<file path="config.mk">
export PLATFORM = asap7
export DESIGN_NAME = mc_ctrl_flat
export DESIGN_NICKNAME = d
export VERILOG_FILES = /design/src/rtl/mc_pkg.sv /design/src/rtl/mc_ctrl_if.sv /design/src/rtl/mc_decode.sv /design/src/rtl/mc_ctrl.sv /design/src/flat_wrapper.sv
export SDC_FILE = /design/constraint.sdc
export NUM_CORES = 1
export LEC_CHECK = 0
export BUFFER_PORTS_ARGS = -buffer_cell BUFx2_ASAP7_75t_R
export CORE_UTILIZATION = 30
export CORNER = TC
export DETAILED_ROUTE_END_ITERATION = 16
export GPL_ROUTABILITY_DRIVEN = 0
export SLEW_MARGIN = 40
export SYNTH_ARGS = -nofsm -noshare
export SYNTH_HDL_FRONTEND = slang
export SYNTH_SLANG_ARGS = --single-unit
</file>
<file path="constraint.sdc">
# times in ps, capacitances in fF
create_clock -name clk -period 360 [get_ports clk]
set_clock_uncertainty 15 [all_clocks]
set_input_delay 36 -clock clk [delete_from_list [all_inputs] [get_ports clk]]
set_output_delay 36 -clock clk [all_outputs]
set_load 0.5 [all_outputs]
</file>
<file path="src/rtl/mc_pkg.sv">
// mc_pkg: shared definitions for the multi-cycle MIPS-subset control unit.
// Holds the FSM state codes, opcode/funct constants, the datapath select
// encodings driven by mc_ctrl, and the one-hot instruction class vector
// produced by mc_decode.
package mc_pkg;

    // State codes are visible on the debug port, so their values are fixed.
    typedef enum logic [2:0] {
        S_FETCH  = 3'd0,
        S_DECODE = 3'd1,
        S_EXEC   = 3'd2,
        S_MEM    = 3'd3,
        S_WB     = 3'd4
    } state_t;

    // Primary opcodes (IR[31:26])
    localparam logic [5:0] OP_RTYPE = 6'b000000;
    localparam logic [5:0] OP_ORI   = 6'b001101;
    localparam logic [5:0] OP_LUI   = 6'b001111;
    localparam logic [5:0] OP_LW    = 6'b100011;
    localparam logic [5:0] OP_SW    = 6'b101011;
    localparam logic [5:0] OP_BEQ   = 6'b000100;
    localparam logic [5:0] OP_J     = 6'b000010;
    localparam logic [5:0] OP_JAL   = 6'b000011;

    // R-type function codes (IR[5:0])
    localparam logic [5:0] FUNCT_ADDU = 6'b100001;
    localparam logic [5:0] FUNCT_SUBU = 6'b100011;
    localparam logic [5:0] FUNCT_JR   = 6'b001000;

    // Next-PC unit select
    localparam logic [1:0] NPC_PC4 = 2'b00;
    localparam logic [1:0] NPC_BR  = 2'b01;
    localparam logic [1:0] NPC_J   = 2'b10;
    localparam logic [1:0] NPC_JR  = 2'b11;

    // ALU operation select
    localparam logic [1:0] ALU_ADD = 2'b00;
    localparam logic [1:0] ALU_SUB = 2'b01;
    localparam logic [1:0] ALU_OR  = 2'b10;
    localparam logic [1:0] ALU_LUI = 2'b11;

    // Register file destination select
    localparam logic [1:0] REGDST_RT = 2'b00;
    localparam logic [1:0] REGDST_RD = 2'b01;
    localparam logic [1:0] REGDST_RA = 2'b10;

    // Register file write-data select
    localparam logic [1:0] WDSEL_ALU = 2'b00;
    localparam logic [1:0] WDSEL_MEM = 2'b01;
    localparam logic [1:0] WDSEL_PC4 = 2'b10;

    // Exactly one field is set for any op/funct combination.
    typedef struct packed {
        logic addu;
        logic subu;
        logic jr;
        logic ori;
        logic lui;
        logic lw;
        logic sw;
        logic beq;
        logic j;
        logic jal;
        logic nop;
    } insn_class_t;

endpackage

</file>
<file path="src/rtl/mc_ctrl_if.sv">
// mc_ctrl_if: groups the control unit's datapath-facing signals.
//   master (control unit): inputs op, funct, imem_ready, dmem_ready;
//                          outputs state, enables, selects, retire, insn_cnt
//   slave  (datapath/observer): the mirror image
interface mc_ctrl_if
    import mc_pkg::*;
#(
    parameter int CNT_W = 32
) ();

    logic [5:0]       op;
    logic [5:0]       funct;
    logic             imem_ready;
    logic             dmem_ready;
    state_t           state;
    logic             ir_we;
    logic             pc_we;
    logic [1:0]       npc_op;
    logic             reg_we;
    logic [1:0]       reg_dst;
    logic [1:0]       wd_sel;
    logic [1:0]       alu_op;
    logic             alu_src_b;
    logic             ext_op;
    logic             mem_we;
    logic             retire;
    logic [CNT_W-1:0] insn_cnt;

    modport master (
        input  op, funct, imem_ready, dmem_ready,
        output state, ir_we, pc_we, npc_op, reg_we, reg_dst, wd_sel,
               alu_op, alu_src_b, ext_op, mem_we, retire, insn_cnt
    );

    modport slave (
        output op, funct, imem_ready, dmem_ready,
        input  state, ir_we, pc_we, npc_op, reg_we, reg_dst, wd_sel,
               alu_op, alu_src_b, ext_op, mem_we, retire, insn_cnt
    );

endinterface

</file>
<file path="src/rtl/mc_decode.sv">
// mc_decode: purely combinational instruction classifier.
//   op    in  6  IR[31:26]
//   funct in  6  IR[5:0]
//   cls   out    one-hot class vector; anything unrecognised is nop
module mc_decode
    import mc_pkg::*;
(
    input  logic [5:0]  op,
    input  logic [5:0]  funct,
    output insn_class_t cls
);

    // funct only matters for R-type; every unmatched encoding falls to nop
    // so the FSM always has exactly one class to act on.
    always_comb begin
        cls = '0;
        case (op)
            OP_RTYPE: begin
                case (funct)
                    FUNCT_ADDU: cls.addu = 1'b1;
                    FUNCT_SUBU: cls.subu = 1'b1;
                    FUNCT_JR:   cls.jr   = 1'b1;
                    default:    cls.nop  = 1'b1;
                endcase
            end
            OP_ORI:  cls.ori = 1'b1;
            OP_LUI:  cls.lui = 1'b1;
            OP_LW:   cls.lw  = 1'b1;
            OP_SW:   cls.sw  = 1'b1;
            OP_BEQ:  cls.beq = 1'b1;
            OP_J:    cls.j   = 1'b1;
            OP_JAL:  cls.jal = 1'b1;
            default: cls.nop = 1'b1;
        endcase
    end

endmodule

</file>
<file path="src/rtl/mc_ctrl.sv">
// mc_ctrl: multi-cycle control FSM for the MIPS-subset core.
//   clk    in   rising-edge clock
//   reset  in   synchronous active-high reset
//   bus    master modport of mc_ctrl_if: op/funct/ready inputs, FSM state,
//          datapath enables and selects, retire pulse, retired-insn counter
// Sequences FETCH -> DECODE -> EXEC -> MEM -> WB, skipping phases an
// instruction does not need, and counts retired instructions.
module mc_ctrl
    import mc_pkg::*;
#(
    parameter int CNT_W = 32
) (
    input  logic        clk,
    input  logic        reset,
    mc_ctrl_if.master   bus
);

    state_t           state_q;
    state_t           state_d;
    insn_class_t      cls;
    logic [CNT_W-1:0] cnt_q;

    logic             ir_we_c;
    logic             pc_we_c;
    logic             reg_we_c;
    logic             mem_we_c;
    logic [1:0]       npc_op;
    logic [1:0]       reg_dst;
    logic [1:0]       wd_sel;
    logic [1:0]       alu_op;
    logic             alu_src_b;
    logic             ext_op;

    mc_decode u_decode (
        .op    (bus.op),
        .funct (bus.funct),
        .cls   (cls)
    );

    // State register; reset abandons whatever instruction was in flight.
    always_ff @(posedge clk) begin
        if (reset) begin
            state_q <= S_FETCH;
        end else begin
            state_q <= state_d;
        end
    end

    // Retired-instruction counter, wrapping naturally at 2^CNT_W.
    always_ff @(posedge clk) begin
        if (reset) begin
            cnt_q <= '0;
        end else if (bus.retire) begin
            cnt_q <= cnt_q + 1'b1;
        end
    end

    // Next-state and output decode. Every instruction retires through
    // exactly one pc_we cycle: DECODE for jumps/NOP, EXEC for beq, the
    // dmem_ready cycle of MEM for sw, and WB for everything else.
    always_comb begin
        state_d   = state_q;
        ir_we_c   = 1'b0;
        pc_we_c   = 1'b0;
        reg_we_c  = 1'b0;
        mem_we_c  = 1'b0;
        npc_op    = NPC_PC4;
        reg_dst   = REGDST_RT;
        wd_sel    = WDSEL_ALU;
        alu_op    = ALU_ADD;
        alu_src_b = 1'b0;
        ext_op    = 1'b0;

        case (state_q)
            S_FETCH: begin
                ir_we_c = bus.imem_ready;
                if (bus.imem_ready) begin
                    state_d = S_DECODE;
                end
            end

            S_DECODE: begin
                if (cls.j || cls.jal) begin
                    pc_we_c = 1'b1;
                    npc_op  = NPC_J;
                    state_d = S_FETCH;
                    if (cls.jal) begin
                        reg_we_c = 1'b1;
                        reg_dst  = REGDST_RA;
                        wd_sel   = WDSEL_PC4;
                    end
                end else if (cls.jr) begin
                    pc_we_c = 1'b1;
                    npc_op  = NPC_JR;
                    state_d = S_FETCH;
                end else if (cls.nop) begin
                    pc_we_c = 1'b1;
                    npc_op  = NPC_PC4;
                    state_d = S_FETCH;
                end else begin
                    state_d = S_EXEC;
                end
            end

            S_EXEC: begin
                if (cls.beq) begin
                    // The next-PC unit picks target vs PC+4 from eq itself.
                    alu_op    = ALU_SUB;
                    alu_src_b = 1'b0;
                    pc_we_c   = 1'b1;
                    npc_op    = NPC_BR;
                    state_d   = S_FETCH;
                end else if (cls.lw || cls.sw) begin
                    alu_op    = ALU_ADD;
                    alu_src_b = 1'b1;
                    ext_op    = 1'b1;
                    state_d   = S_MEM;
                end else begin
                    state_d   = S_WB;
                end
            end

            S_MEM: begin
                // Address stays on the ALU output for the whole access.
                alu_op    = ALU_ADD;
                alu_src_b = 1'b1;
                ext_op    = 1'b1;
                if (cls.sw) begin
                    mem_we_c = 1'b1;
                    if (bus.dmem_ready) begin
                        pc_we_c = 1'b1;
                        npc_op  = NPC_PC4;
                        state_d = S_FETCH;
                    end
                end else if (bus.dmem_ready) begin
                    state_d = S_WB;
                end
            end

            S_WB: begin
                pc_we_c  = 1'b1;
                npc_op   = NPC_PC4;
                reg_we_c = 1'b1;
                state_d  = S_FETCH;
                if (cls.addu || cls.subu) begin
                    reg_dst = REGDST_RD;
                    wd_sel  = WDSEL_ALU;
                    alu_op  = cls.subu ? ALU_SUB : ALU_ADD;
                end else if (cls.ori) begin
                    reg_dst   = REGDST_RT;
                    wd_sel    = WDSEL_ALU;
                    alu_op    = ALU_OR;
                    alu_src_b = 1'b1;
                    ext_op    = 1'b0;
                end else if (cls.lui) begin
                    reg_dst   = REGDST_RT;
                    wd_sel    = WDSEL_ALU;
                    alu_op    = ALU_LUI;
                    alu_src_b = 1'b1;
                end else if (cls.lw) begin
                    reg_dst = REGDST_RT;
                    wd_sel  = WDSEL_MEM;
                end
            end

            // Codes 5-7 recover to FETCH without touching anything.
            default: begin
                state_d = S_FETCH;
            end
        endcase
    end

    // Enables are suppressed during reset so an abandoned instruction
    // leaves no architectural side effects.
    assign bus.ir_we     = ir_we_c  & ~reset;
    assign bus.pc_we     = pc_we_c  & ~reset;
    assign bus.reg_we    = reg_we_c & ~reset;
    assign bus.mem_we    = mem_we_c & ~reset;
    assign bus.retire    = pc_we_c  & ~reset;
    assign bus.state     = state_q;
    assign bus.npc_op    = npc_op;
    assign bus.reg_dst   = reg_dst;
    assign bus.wd_sel    = wd_sel;
    assign bus.alu_op    = alu_op;
    assign bus.alu_src_b = alu_src_b;
    assign bus.ext_op    = ext_op;
    assign bus.insn_cnt  = cnt_q;

endmodule
</file>
<file path="src/flat_wrapper.sv">
// flat-port wrapper written by rule: the top's interface ports become plain ports
module mc_ctrl_flat import mc_pkg::*;
#(
    parameter int CNT_W = 32
)
  (clk, reset, bus_op, bus_funct, bus_imem_ready, bus_dmem_ready, bus_state, bus_ir_we, bus_pc_we, bus_npc_op, bus_reg_we, bus_reg_dst, bus_wd_sel, bus_alu_op, bus_alu_src_b, bus_ext_op, bus_mem_we, bus_retire, bus_insn_cnt);
  mc_ctrl_if #(.CNT_W(CNT_W)) bus_i ();
  input  logic clk;
  input  logic reset;
  input wire logic [$bits(bus_i.op)-1:0] bus_op;
  input wire logic [$bits(bus_i.funct)-1:0] bus_funct;
  input wire logic [$bits(bus_i.imem_ready)-1:0] bus_imem_ready;
  input wire logic [$bits(bus_i.dmem_ready)-1:0] bus_dmem_ready;
  output wire logic [$bits(bus_i.state)-1:0] bus_state;
  output wire logic [$bits(bus_i.ir_we)-1:0] bus_ir_we;
  output wire logic [$bits(bus_i.pc_we)-1:0] bus_pc_we;
  output wire logic [$bits(bus_i.npc_op)-1:0] bus_npc_op;
  output wire logic [$bits(bus_i.reg_we)-1:0] bus_reg_we;
  output wire logic [$bits(bus_i.reg_dst)-1:0] bus_reg_dst;
  output wire logic [$bits(bus_i.wd_sel)-1:0] bus_wd_sel;
  output wire logic [$bits(bus_i.alu_op)-1:0] bus_alu_op;
  output wire logic [$bits(bus_i.alu_src_b)-1:0] bus_alu_src_b;
  output wire logic [$bits(bus_i.ext_op)-1:0] bus_ext_op;
  output wire logic [$bits(bus_i.mem_we)-1:0] bus_mem_we;
  output wire logic [$bits(bus_i.retire)-1:0] bus_retire;
  output wire logic [$bits(bus_i.insn_cnt)-1:0] bus_insn_cnt;
  assign bus_i.op = bus_op;
  assign bus_i.funct = bus_funct;
  assign bus_i.imem_ready = bus_imem_ready;
  assign bus_i.dmem_ready = bus_dmem_ready;
  assign bus_state = bus_i.state;
  assign bus_ir_we = bus_i.ir_we;
  assign bus_pc_we = bus_i.pc_we;
  assign bus_npc_op = bus_i.npc_op;
  assign bus_reg_we = bus_i.reg_we;
  assign bus_reg_dst = bus_i.reg_dst;
  assign bus_wd_sel = bus_i.wd_sel;
  assign bus_alu_op = bus_i.alu_op;
  assign bus_alu_src_b = bus_i.alu_src_b;
  assign bus_ext_op = bus_i.ext_op;
  assign bus_mem_we = bus_i.mem_we;
  assign bus_retire = bus_i.retire;
  assign bus_insn_cnt = bus_i.insn_cnt;
  mc_ctrl #(.CNT_W(CNT_W)) u_core (.clk(clk), .reset(reset), .bus(bus_i));
endmodule
</file>
==> flow_metrics.env, run 1 <==
export IMPL_finalSetupTns_ps=-27.1
export IMPL_cts_reportedPaths_clkPinSlew_ps=38
export IMPL_drt_initial_drc_count=95
export IMPL_syn_to_final_growth_pct=29.8
export IMPL_dr_pass1_iters=2
export IMPL_vias=2870
export IMPL_drv_cap=0
export IMPL_hold_path_class="input pin to register"
export IMPL_violations="setup timing"
export IMPL_hp_start="bus_imem_ready"
export IMPL_rows=38
export IMPL_detail_route_antenna_nets=0
export IMPL_fin_ws_ps=-7.58
export IMPL_use_m4_pct=3.26
export IMPL_vdd_drop_max_v=0.00336
export IMPL_ys_types=29
export IMPL_p_int_uw=181
export IMPL_routed_via_density=6.43
export IMPL_clk_root_buffer_cell="BUFx2"
export IMPL_switching_share_pct=28.7
export IMPL_p_per_area_nw_per_um2=6060
export IMPL_clock_fmax_mhz=2720
export IMPL_path_max_fanout=14
export IMPL_arrival_ps=391
export IMPL_n_antenna_cell=0
export IMPL_cts_buffer_depth=2
export IMPL_clock_sinks=35
export IMPL_synth_fp_nets=294
export IMPL_grt_pass1_wl_um=1190
export IMPL_rsz0062_at_grt="true"
export IMPL_m2_usage_pct=12.9
export IMPL_hold_viol_final=0
export IMPL_path_class="register to register"
export IMPL_die_w_um=12.4
export IMPL_cts_tree="built"
export IMPL_clk_latency_ps=54
export IMPL_die_h_um=12.4
export IMPL_cts_max_level=2
export IMPL_wl_per_cell_um=1.66
export IMPL_slew_violations=0
export IMPL_core_um2=106
export IMPL_setup_viol=6
export IMPL_hold_path_depth=4
export IMPL_nets=385
export IMPL_hpwl_um=558
export IMPL_pwr_share_clk_pct=34.2
export IMPL_drive_above_1_share_pct=40.0
export IMPL_p_sw_uw=72.8
export IMPL_p_leak_uw=0.0427
export IMPL_busiest_layer="M2"
export IMPL_syn_area_per_cell_um2=0.116
export IMPL_cts_buffers=5
export IMPL_grt_overflow=0
export IMPL_place_ws_ps=-6.32
export IMPL_grt_pass1_vias=2667
export IMPL_wirelength_m2_um=284
export IMPL_grt_use_total_pct=5.89
export IMPL_dieArea_um2=153
export IMPL_status="finished, violations left"
export IMPL_fin_crit_ps=368
export IMPL_required_ps=384
export IMPL_portBuffers=65
export IMPL_initial_core_util_pct=30.5
export IMPL_grt_max_degree=29
export IMPL_power_frac_seq_pct=46.4
export IMPL_syn_cell_area_um2=32.3
export IMPL_cp_end_kind="register"
export IMPL_worst_pin_slew_ps=139
export IMPL_io_pins=66
export IMPL_cp_start_kind="register"
export IMPL_m3_usage_pct=11.2
export IMPL_post_route_period_util_pct=102
export IMPL_seq_area_frac_synth_pct=31.6
export IMPL_ys_ff_latch=35
export IMPL_r2r_start="u_core.bus.insn_cnt[5]"
export IMPL_wl_m4_um=94
export IMPL_maxSlewHeadroom_pct=56.5
export IMPL_ff2ff_path_depth=7
export IMPL_syn_inst=278
export IMPL_drt_total_wl_um=742
export IMPL_m3_length_um=342
export IMPL_fillers=563
export IMPL_yosysWarnings=1
export IMPL_comb_power_share_pct=19.4
export IMPL_drc=0
export IMPL_cp_startpoint="u_core.bus.insn_cnt[5]"
power by group through the flow:
stage               Sequential (uW)  Clock [uW]  Combinational [uW]
finish                          118        86.8                49.3
global route                    118        90.7                52.0
CTS                             118        87.3                49.4
detailed placement              123           0                45.7
global placement                124           0                45.5
floorplan                       124           0                31.7
Yosys cell counts, drive strengths merged:
cell type  number  area [um2]
INV            52        2.29
DFFHQN         35        10.2
OR3            24        2.10
OAI21          19        2.22
AOI21          16        1.87
BUF            16        1.53
OR4            15        1.62
AO21           14        1.22
AND3           13        1.14
OR5            13        1.52
OA21           11        1.12
NOR2           10       0.875
OA211           8       0.933
AND5            6       0.700
AND2            5       0.437
NAND2           5       0.437
OR2             5       0.467
AND4            4       0.408
AO32            2       0.233
AOI211          2       0.350
AO211           1       0.233
AO31            1       0.233
XNOR2           1       0.160
cells by family (layout without fill, tap and decap cells):
group,Yosys count,count (layout),share of synthesized area [%]
XOR/XNOR,1,1,0.497
AO/OA/AOI/OAI,74,74,26.0
buffers and inverters,68,160,11.8
flip-flops,35,35,31.6
AND/OR/NAND/NOR,100,100,30.0
cell usage in the layout (no fill, tap or decap), drive strengths merged:
master and instances:
BUF 106, INV 54, DFFHQN 35, OR3 24, OAI21 19, AOI21 16
OR4 15, AO21 14, AND3 13, OR5 13, OA21 11, NOR2 10
OA211 8, AND5 6, NAND2 5, AND2 5, OR2 5, AND4 4
AO32 2, AOI211 2, AO211 1, AO31 1, XNOR2 1
through the flow:
step	util (%)	total power, uW	std cells	hold slack [ps]	instance area, um2
3_3_place_gp	38.0	169	430	52.6	40.3
5_1_grt	39.6	260	446	10.4	41.9
2_1_floorplan	-	156	278	34.2	32.3
4_1_cts	39.6	254	446	8.88	41.9
6_report	39.6	254	446	9.96	41.9
3_5_place_dp	38.0	169	430	52.8	40.3
critical path, stage by stage (launching register included):
cell      delay (ps)
DFFHQNx1          60
OR5x1             54
OR4x2             48
OR5x1             51
BUFx6f            26
OR5x1             53
OR3x1             32
AOI21x1           12
worst paths after layout:
path                                   to  slack [ps]
setup / recovery  u_core.bus.insn_cnt[25]          -8
hold / removal        u_core.bus.state[1]          10
setup reg to reg  u_core.bus.insn_cnt[25]          -8
hold reg to reg   u_core.bus.insn_cnt[31]          52
state kept, by name (all words and copies together) (netlist names):
| name | cells |
|---|---|
| u_core.bus.insn_cnt | 32 |
| u_core.bus.state | 3 |
area by class of cell:
type / instances / area [um2] / area share (%)
clock inverter: 2 / 0.146 / 0.348
sequential: 35 / 10.2 / 24.4
clock buffer: 6 / 0.802 / 1.91
tap: 76 / 2.22 / 5.29
timing repair buffer: 100 / 7.96 / 19.0
multi-input combinational: 175 / 18.3 / 43.6
inverter: 52 / 2.30 / 5.50
routing by layer:
metal,share of wire (%),vias to the layer above
M7,0,-
M6,0,0
M5,2.8,0
M4,13,27
M3,46,170
M2,38,1504
M1,-,1169
timing repair:
| item | CTS | global route |
|---|---|---|
| pin swaps | 1 | 2 |
| endpoints found under the hold margin | 1 | 0 |
| setup endpoints to repair | 10 | 10 |
| hold buffers | 1 | 0 |
| setup buffers | 7 | 0 |
| gates resized for setup | 0 | 1 |
Power figures use the tool's default switching activity.
==> run 2, diff against run 1 <==
--- a/config.mk
+++ b/config.mk
@@ -6,6 +6,7 @@
 export NUM_CORES = 1
 export LEC_CHECK = 0
 export BUFFER_PORTS_ARGS = -buffer_cell BUFx2_ASAP7_75t_R
+export CORE_MARGIN = 1.5
 export CORE_UTILIZATION = 30
 export CORNER = TC
 export DETAILED_ROUTE_END_ITERATION = 16
==> run 2 against run 1 <==
The run still ends with setup timing unresolved. Non-clock buffer count unchanged. Worst hold slack got worse by 0.86 ps. Critical endpoint is now u_core.bus.insn_cnt[31]. Largest power group unchanged. Cell area decreased by 0.66%. Die area increased by 17%. First-iteration DRC count decreased by 81%. Wire length increased by 3.2%. Clock power decreased by 26%. Largest cell class unchanged. Critical path depth unchanged. Combinational power decreased by 3%. Sequential share of layout area increased by 0.16 points. Power decreased by 9.4%.
==> flow_metrics.env, run 2 (synthesis gave the netlist of run 1 again) <==
export IMPL_initial_core_util_pct=31.3
export IMPL_violations="setup timing"
export IMPL_cts_reportedPaths_clkPinSlew_ps=41
export IMPL_required_ps=383
export IMPL_grt_overflow=0
export IMPL_pwr_share_clk_pct=27.9
export IMPL_final_cell_mix="72 x BUFx2, 50 x INVx1, 35 x DFFHQNx1, 29 x BUFx3, 24 x OR3x1"
export IMPL_die_w_um=13.4
export IMPL_portBuffers=65
export IMPL_fillers=545
export IMPL_ff2ff_setup_slack_ps=-11
export IMPL_fin_crit_ps=371
export IMPL_die_h_um=13.4
export IMPL_setup_viol=11
export IMPL_p_int_uw=155
export IMPL_finalNonFillerCells=444
export IMPL_clock_fmax_mhz=2690
export IMPL_clk_root_buffer_cell="BUFx2"
export IMPL_p_sw_uw=74.5
export IMPL_wl_per_cell_um=1.73
export IMPL_post_route_period_util_pct=103
export IMPL_grt_use_total_pct=5.10
export IMPL_drc=0
export IMPL_comb_power_share_pct=20.8
export IMPL_p_per_area_nw_per_um2=5520
export IMPL_n_antenna_cell=0
export IMPL_final_common_cell="BUFx2"
export IMPL_hold_path_class="input pin to register"
export IMPL_vias=2880
export IMPL_drv_cap=0
export IMPL_cp_end_kind="register"
export IMPL_drt_initial_drc_count=18
export IMPL_dieArea_um2=179
export IMPL_hpwl_um=584
export IMPL_dr_pass1_iters=4
export IMPL_cts_buffer_depth=2
export IMPL_grt_pass1_wl_um=1220
export IMPL_hold_viol_final=0
export IMPL_worst_pin_slew_ps=141
export IMPL_fin_ws_ps=-11.3
export IMPL_power_frac_seq_pct=51.3
export IMPL_slew_violations=0
export IMPL_grt_pass1_vias=2597
export IMPL_cts_tree="built"
export IMPL_p_leak_uw=0.0425
export IMPL_finalSetupTns_ps=-82.1
export IMPL_path_class="register to register"
export IMPL_rsz0062_at_grt="true"
export IMPL_status="finished, violations left"
export IMPL_clk_latency_ps=55
export IMPL_io_pins=66
export IMPL_switching_share_pct=32.4
export IMPL_dp_cells=429
export IMPL_largest_register_ffs=32
export IMPL_cts_max_level=2
export IMPL_arrival_ps=394
export IMPL_maxSlewHeadroom_pct=55.9
export IMPL_syn_to_final_growth_pct=28.9
export IMPL_core_um2=103
export IMPL_drive_above_1_share_pct=40.3
export IMPL_path_max_fanout=8
export IMPL_routed_via_density=6.49
export IMPL_rows=37
export IMPL_vdd_drop_max_v=0.00174
export IMPL_clock_sinks=35
export IMPL_drt_total_wl_um=766
export IMPL_nets=385
export IMPL_detail_route_antenna_nets=0
export IMPL_cts_buffers=5
export IMPL_cp_start_kind="register"
export IMPL_grt_max_degree=29
[run 2: timing repair]
action / CTS / global route
resized for setup: 0 / 3
endpoints found under the setup margin: 10 / 14
pin swaps: 8 / 3
gates cloned: 1 / 0
hold buffers: 1 / 0
endpoints found under the hold margin: 2 / 0
setup buffers: 5 / 0
[run 2: through the flow]
stage	instance area (um2)	hold WS, ps	worst slack (ps)	util (%)	power [uW]
floorplan	32.3	34.2	-43.7	-	156
global placement	40.3	52.0	-0.914	39.2	169
detailed placement	40.3	52.1	-3.13	39.2	169
CTS	41.6	7.96	-11.8	40.4	232
global route	41.6	7.42	-21.7	40.4	237
finish	41.6	9.10	-11.3	40.4	230
[run 2: worst max-delay path, stage by stage (launching register included)]
cell and delay [ps]:
DFFHQNx1 60, OR5x1 54, OR4x2 49, OR5x1 57, BUFx6f 26, OR5x1 49
OR3x1 32, AOI21x1 13
[run 2: power by group through the flow]
| stage | combinational, uW | clock [uW] | sequential, uW |
|---|---|---|---|
| 3_5_place_dp | 45.2 | 0 | 123 |
| 5_1_grt | 50.6 | 68.8 | 118 |
| 6_report | 47.9 | 64.2 | 118 |
| 2_1_floorplan | 31.7 | 0 | 124 |
| 4_1_cts | 48.0 | 65.8 | 118 |
| 3_3_place_gp | 45.2 | 0 | 124 |
[run 2: area by class of cell]
cell class	instances	area, um2	share of cell area (%)
tap	74	2.16	5.18
clock inverter	3	0.292	0.701
timing repair buffer	100	8.00	19.2
inverter	52	2.32	5.57
clock buffer	5	0.365	0.876
sequential	35	10.2	24.5
multi-input combinational	175	18.3	43.9
[run 2: worst paths after layout]
kind                                 from  cells past startpoint                       to
setup reg to reg   u_core.bus.insn_cnt[4]                      7  u_core.bus.insn_cnt[31]
hold / removal             bus_imem_ready                      4      u_core.bus.state[1]
setup / recovery   u_core.bus.insn_cnt[4]                      7  u_core.bus.insn_cnt[31]
hold reg to reg   u_core.bus.insn_cnt[31]                      3  u_core.bus.insn_cnt[31]
[run 2: routing by layer]
layer,vias to the layer above,routed length [um],track usage (%)
M1,1169,-,-
M2,1534,310,11.6
M5,0,11,0.930
M6,0,0,0
M4,25,88,2.78
M7,-,0,0
M3,152,356,9.60
==> run 3, diff against run 2 <==
--- a/config.mk
+++ b/config.mk
@@ -11,6 +11,7 @@
 export CORNER = TC
 export DETAILED_ROUTE_END_ITERATION = 16
 export GPL_ROUTABILITY_DRIVEN = 0
+export SKIP_LAST_GASP = 1
 export SLEW_MARGIN = 40
 export SYNTH_ARGS = -nofsm -noshare
 export SYNTH_HDL_FRONTEND = slang
==> run 3 against run 2 <==
The flow still finishes with violations (setup timing). Cell count unchanged. Sequential power hardly changed. Register-to-register slack barely moved. Power about the same. First-iteration DRC count did not move. Via count decreased by 0.31%. Global-route usage is the same. Clock-buffer cell count stayed put. Non-clock buffer count unchanged. Core utilization barely moved.
==> flow_metrics.env, run 3 (synthesis gave the netlist of run 1 again) <==
export IMPL_status="finished, violations left"
export IMPL_violations="setup timing"
export IMPL_die_w_um=13.4
export IMPL_cts_reportedPaths_clkPinSlew_ps=41
export IMPL_critical_path_top_delay_family="simple AND/OR/NAND/NOR gates"
export IMPL_grt_overflow=0
export IMPL_clk_latency_ps=55
export IMPL_clock_fmax_mhz=2700
export IMPL_grt_max_degree=29
export IMPL_finalNonFillerCells=444
export IMPL_cp_common_cell="OR5x1"
export IMPL_worst_pin_slew_ps=140
export IMPL_final_common_cell="BUFx2"
export IMPL_post_route_period_util_pct=103
export IMPL_initial_core_util_pct=31.3
export IMPL_hold_path_class="input pin to register"
export IMPL_core_um2=103
export IMPL_portBuffers=65
export IMPL_cp_start_kind="register"
export IMPL_worst_path_max_delay_cell="DFFHQNx1"
export IMPL_io_pins=66
export IMPL_dp_cells=429
export IMPL_vdd_drop_max_v=0.00174
export IMPL_dr_pass1_iters=4
export IMPL_clock_sinks=35
export IMPL_max_stage_delay_ps=60
export IMPL_detail_route_antenna_nets=0
export IMPL_required_ps=383
export IMPL_fillers=544
export IMPL_path_max_fanout=8
export IMPL_hold_viol_final=0
export IMPL_final_cell_mix="72 x BUFx2, 50 x INVx1, 35 x DFFHQNx1, 29 x BUFx3, 24 x OR3x1"
export IMPL_ff2ff_setup_slack_ps=-11
export IMPL_vias=2871
export IMPL_largest_register_ffs=32
export IMPL_rows=37
export IMPL_n_antenna_cell=0
export IMPL_maxSlewHeadroom_pct=56.4
export IMPL_hpwl_um=584
export IMPL_grt_pass1_vias=2597
export IMPL_clk_root_buffer_cell="BUFx2"
export IMPL_syn_to_final_growth_pct=28.8
export IMPL_cp_buffers_inverters=1
export IMPL_wl_per_cell_um=1.72
export IMPL_p_per_area_nw_per_um2=5530
export IMPL_cp_end_kind="register"
export IMPL_grt_pass1_wl_um=1220
export IMPL_cts_tree="built"
export IMPL_slew_violations=0
export IMPL_fin_crit_ps=371
export IMPL_cts_buffer_depth=2
export IMPL_routed_via_density=6.47
export IMPL_cts_max_level=2
export IMPL_drv_cap=0
export IMPL_dieArea_um2=179
export IMPL_drc=0
export IMPL_crit_chain="OR5x1 > OR4x2 > OR5x1 > BUFx6f > OR5x1 > OR3x1 > AOI21x1"
export IMPL_rsz0062_at_grt="true"
export IMPL_grt_use_total_pct=5.10
export IMPL_p_leak_uw=0.0425
export IMPL_finalSetupTns_ps=-74.2
export IMPL_drive_above_1_share_pct=40.3
export IMPL_drt_initial_drc_count=18
export IMPL_cts_buffers=5
export IMPL_nets=385
export IMPL_setup_viol=11
export IMPL_arrival_ps=393
export IMPL_drt_total_wl_um=762
export IMPL_die_h_um=13.4
export IMPL_fin_ws_ps=-10.6
export IMPL_path_class="register to register"
[run 3: cell types whose count changed in the layout (fill, tap and decap cells not counted)]
cell   before  now
INVx2       1    2
INVx3       2    1
[run 3: metrics by stage]
| step | setup slack (ps) | instance area [um2] | hold WS, ps | utilization, % | total power [uW] |
|---|---|---|---|---|---|
| 2_1_floorplan | -43.7 | 32.3 | 34.2 | - | 156 |
| 3_5_place_dp | -3.13 | 40.3 | 52.1 | 39.2 | 169 |
| 4_1_cts | -11.8 | 41.6 | 7.96 | 40.4 | 232 |
| 6_report | -10.6 | 41.6 | 8.92 | 40.4 | 230 |
| 3_3_place_gp | -0.914 | 40.3 | 52.0 | 39.2 | 169 |
| 5_1_grt | -21.7 | 41.6 | 7.42 | 40.4 | 237 |
[run 3: metal layers]
layer  track usage, %  vias to the layer above  routed length, um
M7                  0                        -                  0
M6                  0                        0                  0
M5              0.930                        0                 11
M4               2.78                       27                 89
M3               9.60                      153                352
M2               11.6                     1522                309
M1                  -                     1169                  -
[run 3: worst paths after layout]
check,from,endpoint,depth (start not counted)
worst max-delay path,u_core.bus.insn_cnt[5],u_core.bus.insn_cnt[31],7
worst min-delay path,bus_imem_ready,u_core.bus.state[1],4
worst max register to register,u_core.bus.insn_cnt[5],u_core.bus.insn_cnt[31],7
worst min register to register,u_core.bus.insn_cnt[31],u_core.bus.insn_cnt[31],3
[run 3: final cells by class]
| cell class | instances | area [um2] | share of cell area, % |
|---|---|---|---|
| Clock buffer | 5 | 0.365 | 0.876 |
| Clock inverter | 3 | 0.292 | 0.701 |
| Inverter | 52 | 2.30 | 5.54 |
| Multi-Input combinational cell | 175 | 18.3 | 43.9 |
| Sequential cell | 35 | 10.2 | 24.5 |
| Tap cell | 74 | 2.16 | 5.19 |
| Timing Repair Buffer | 100 | 8.00 | 19.2 |
[run 3: where the power goes]
group | internal, uW | switching [uW] | leakage (uW)
combinational | 19.6 | 28.2 | 0.0341
sequential | 117 | 1.21 | 0.00767
clock | 19.2 | 45.1 | 0.000699
total | 155 | 74.5 | 0.0425
[run 3: worst min-delay path: stages]
cell and delay (ps):
BUFx2 15, BUFx2 20, INVx1 11, AOI211x1 15
[run 3: repair_timing]
item                                    4_1_cts  5_1_grt
resized for setup                             0        2
hold buffers                                  1        0
hold endpoints to repair                      2        0
pin swaps                                     8        3
gates cloned                                  1        0
endpoints found under the setup margin       10       14
setup buffers                                 5        0
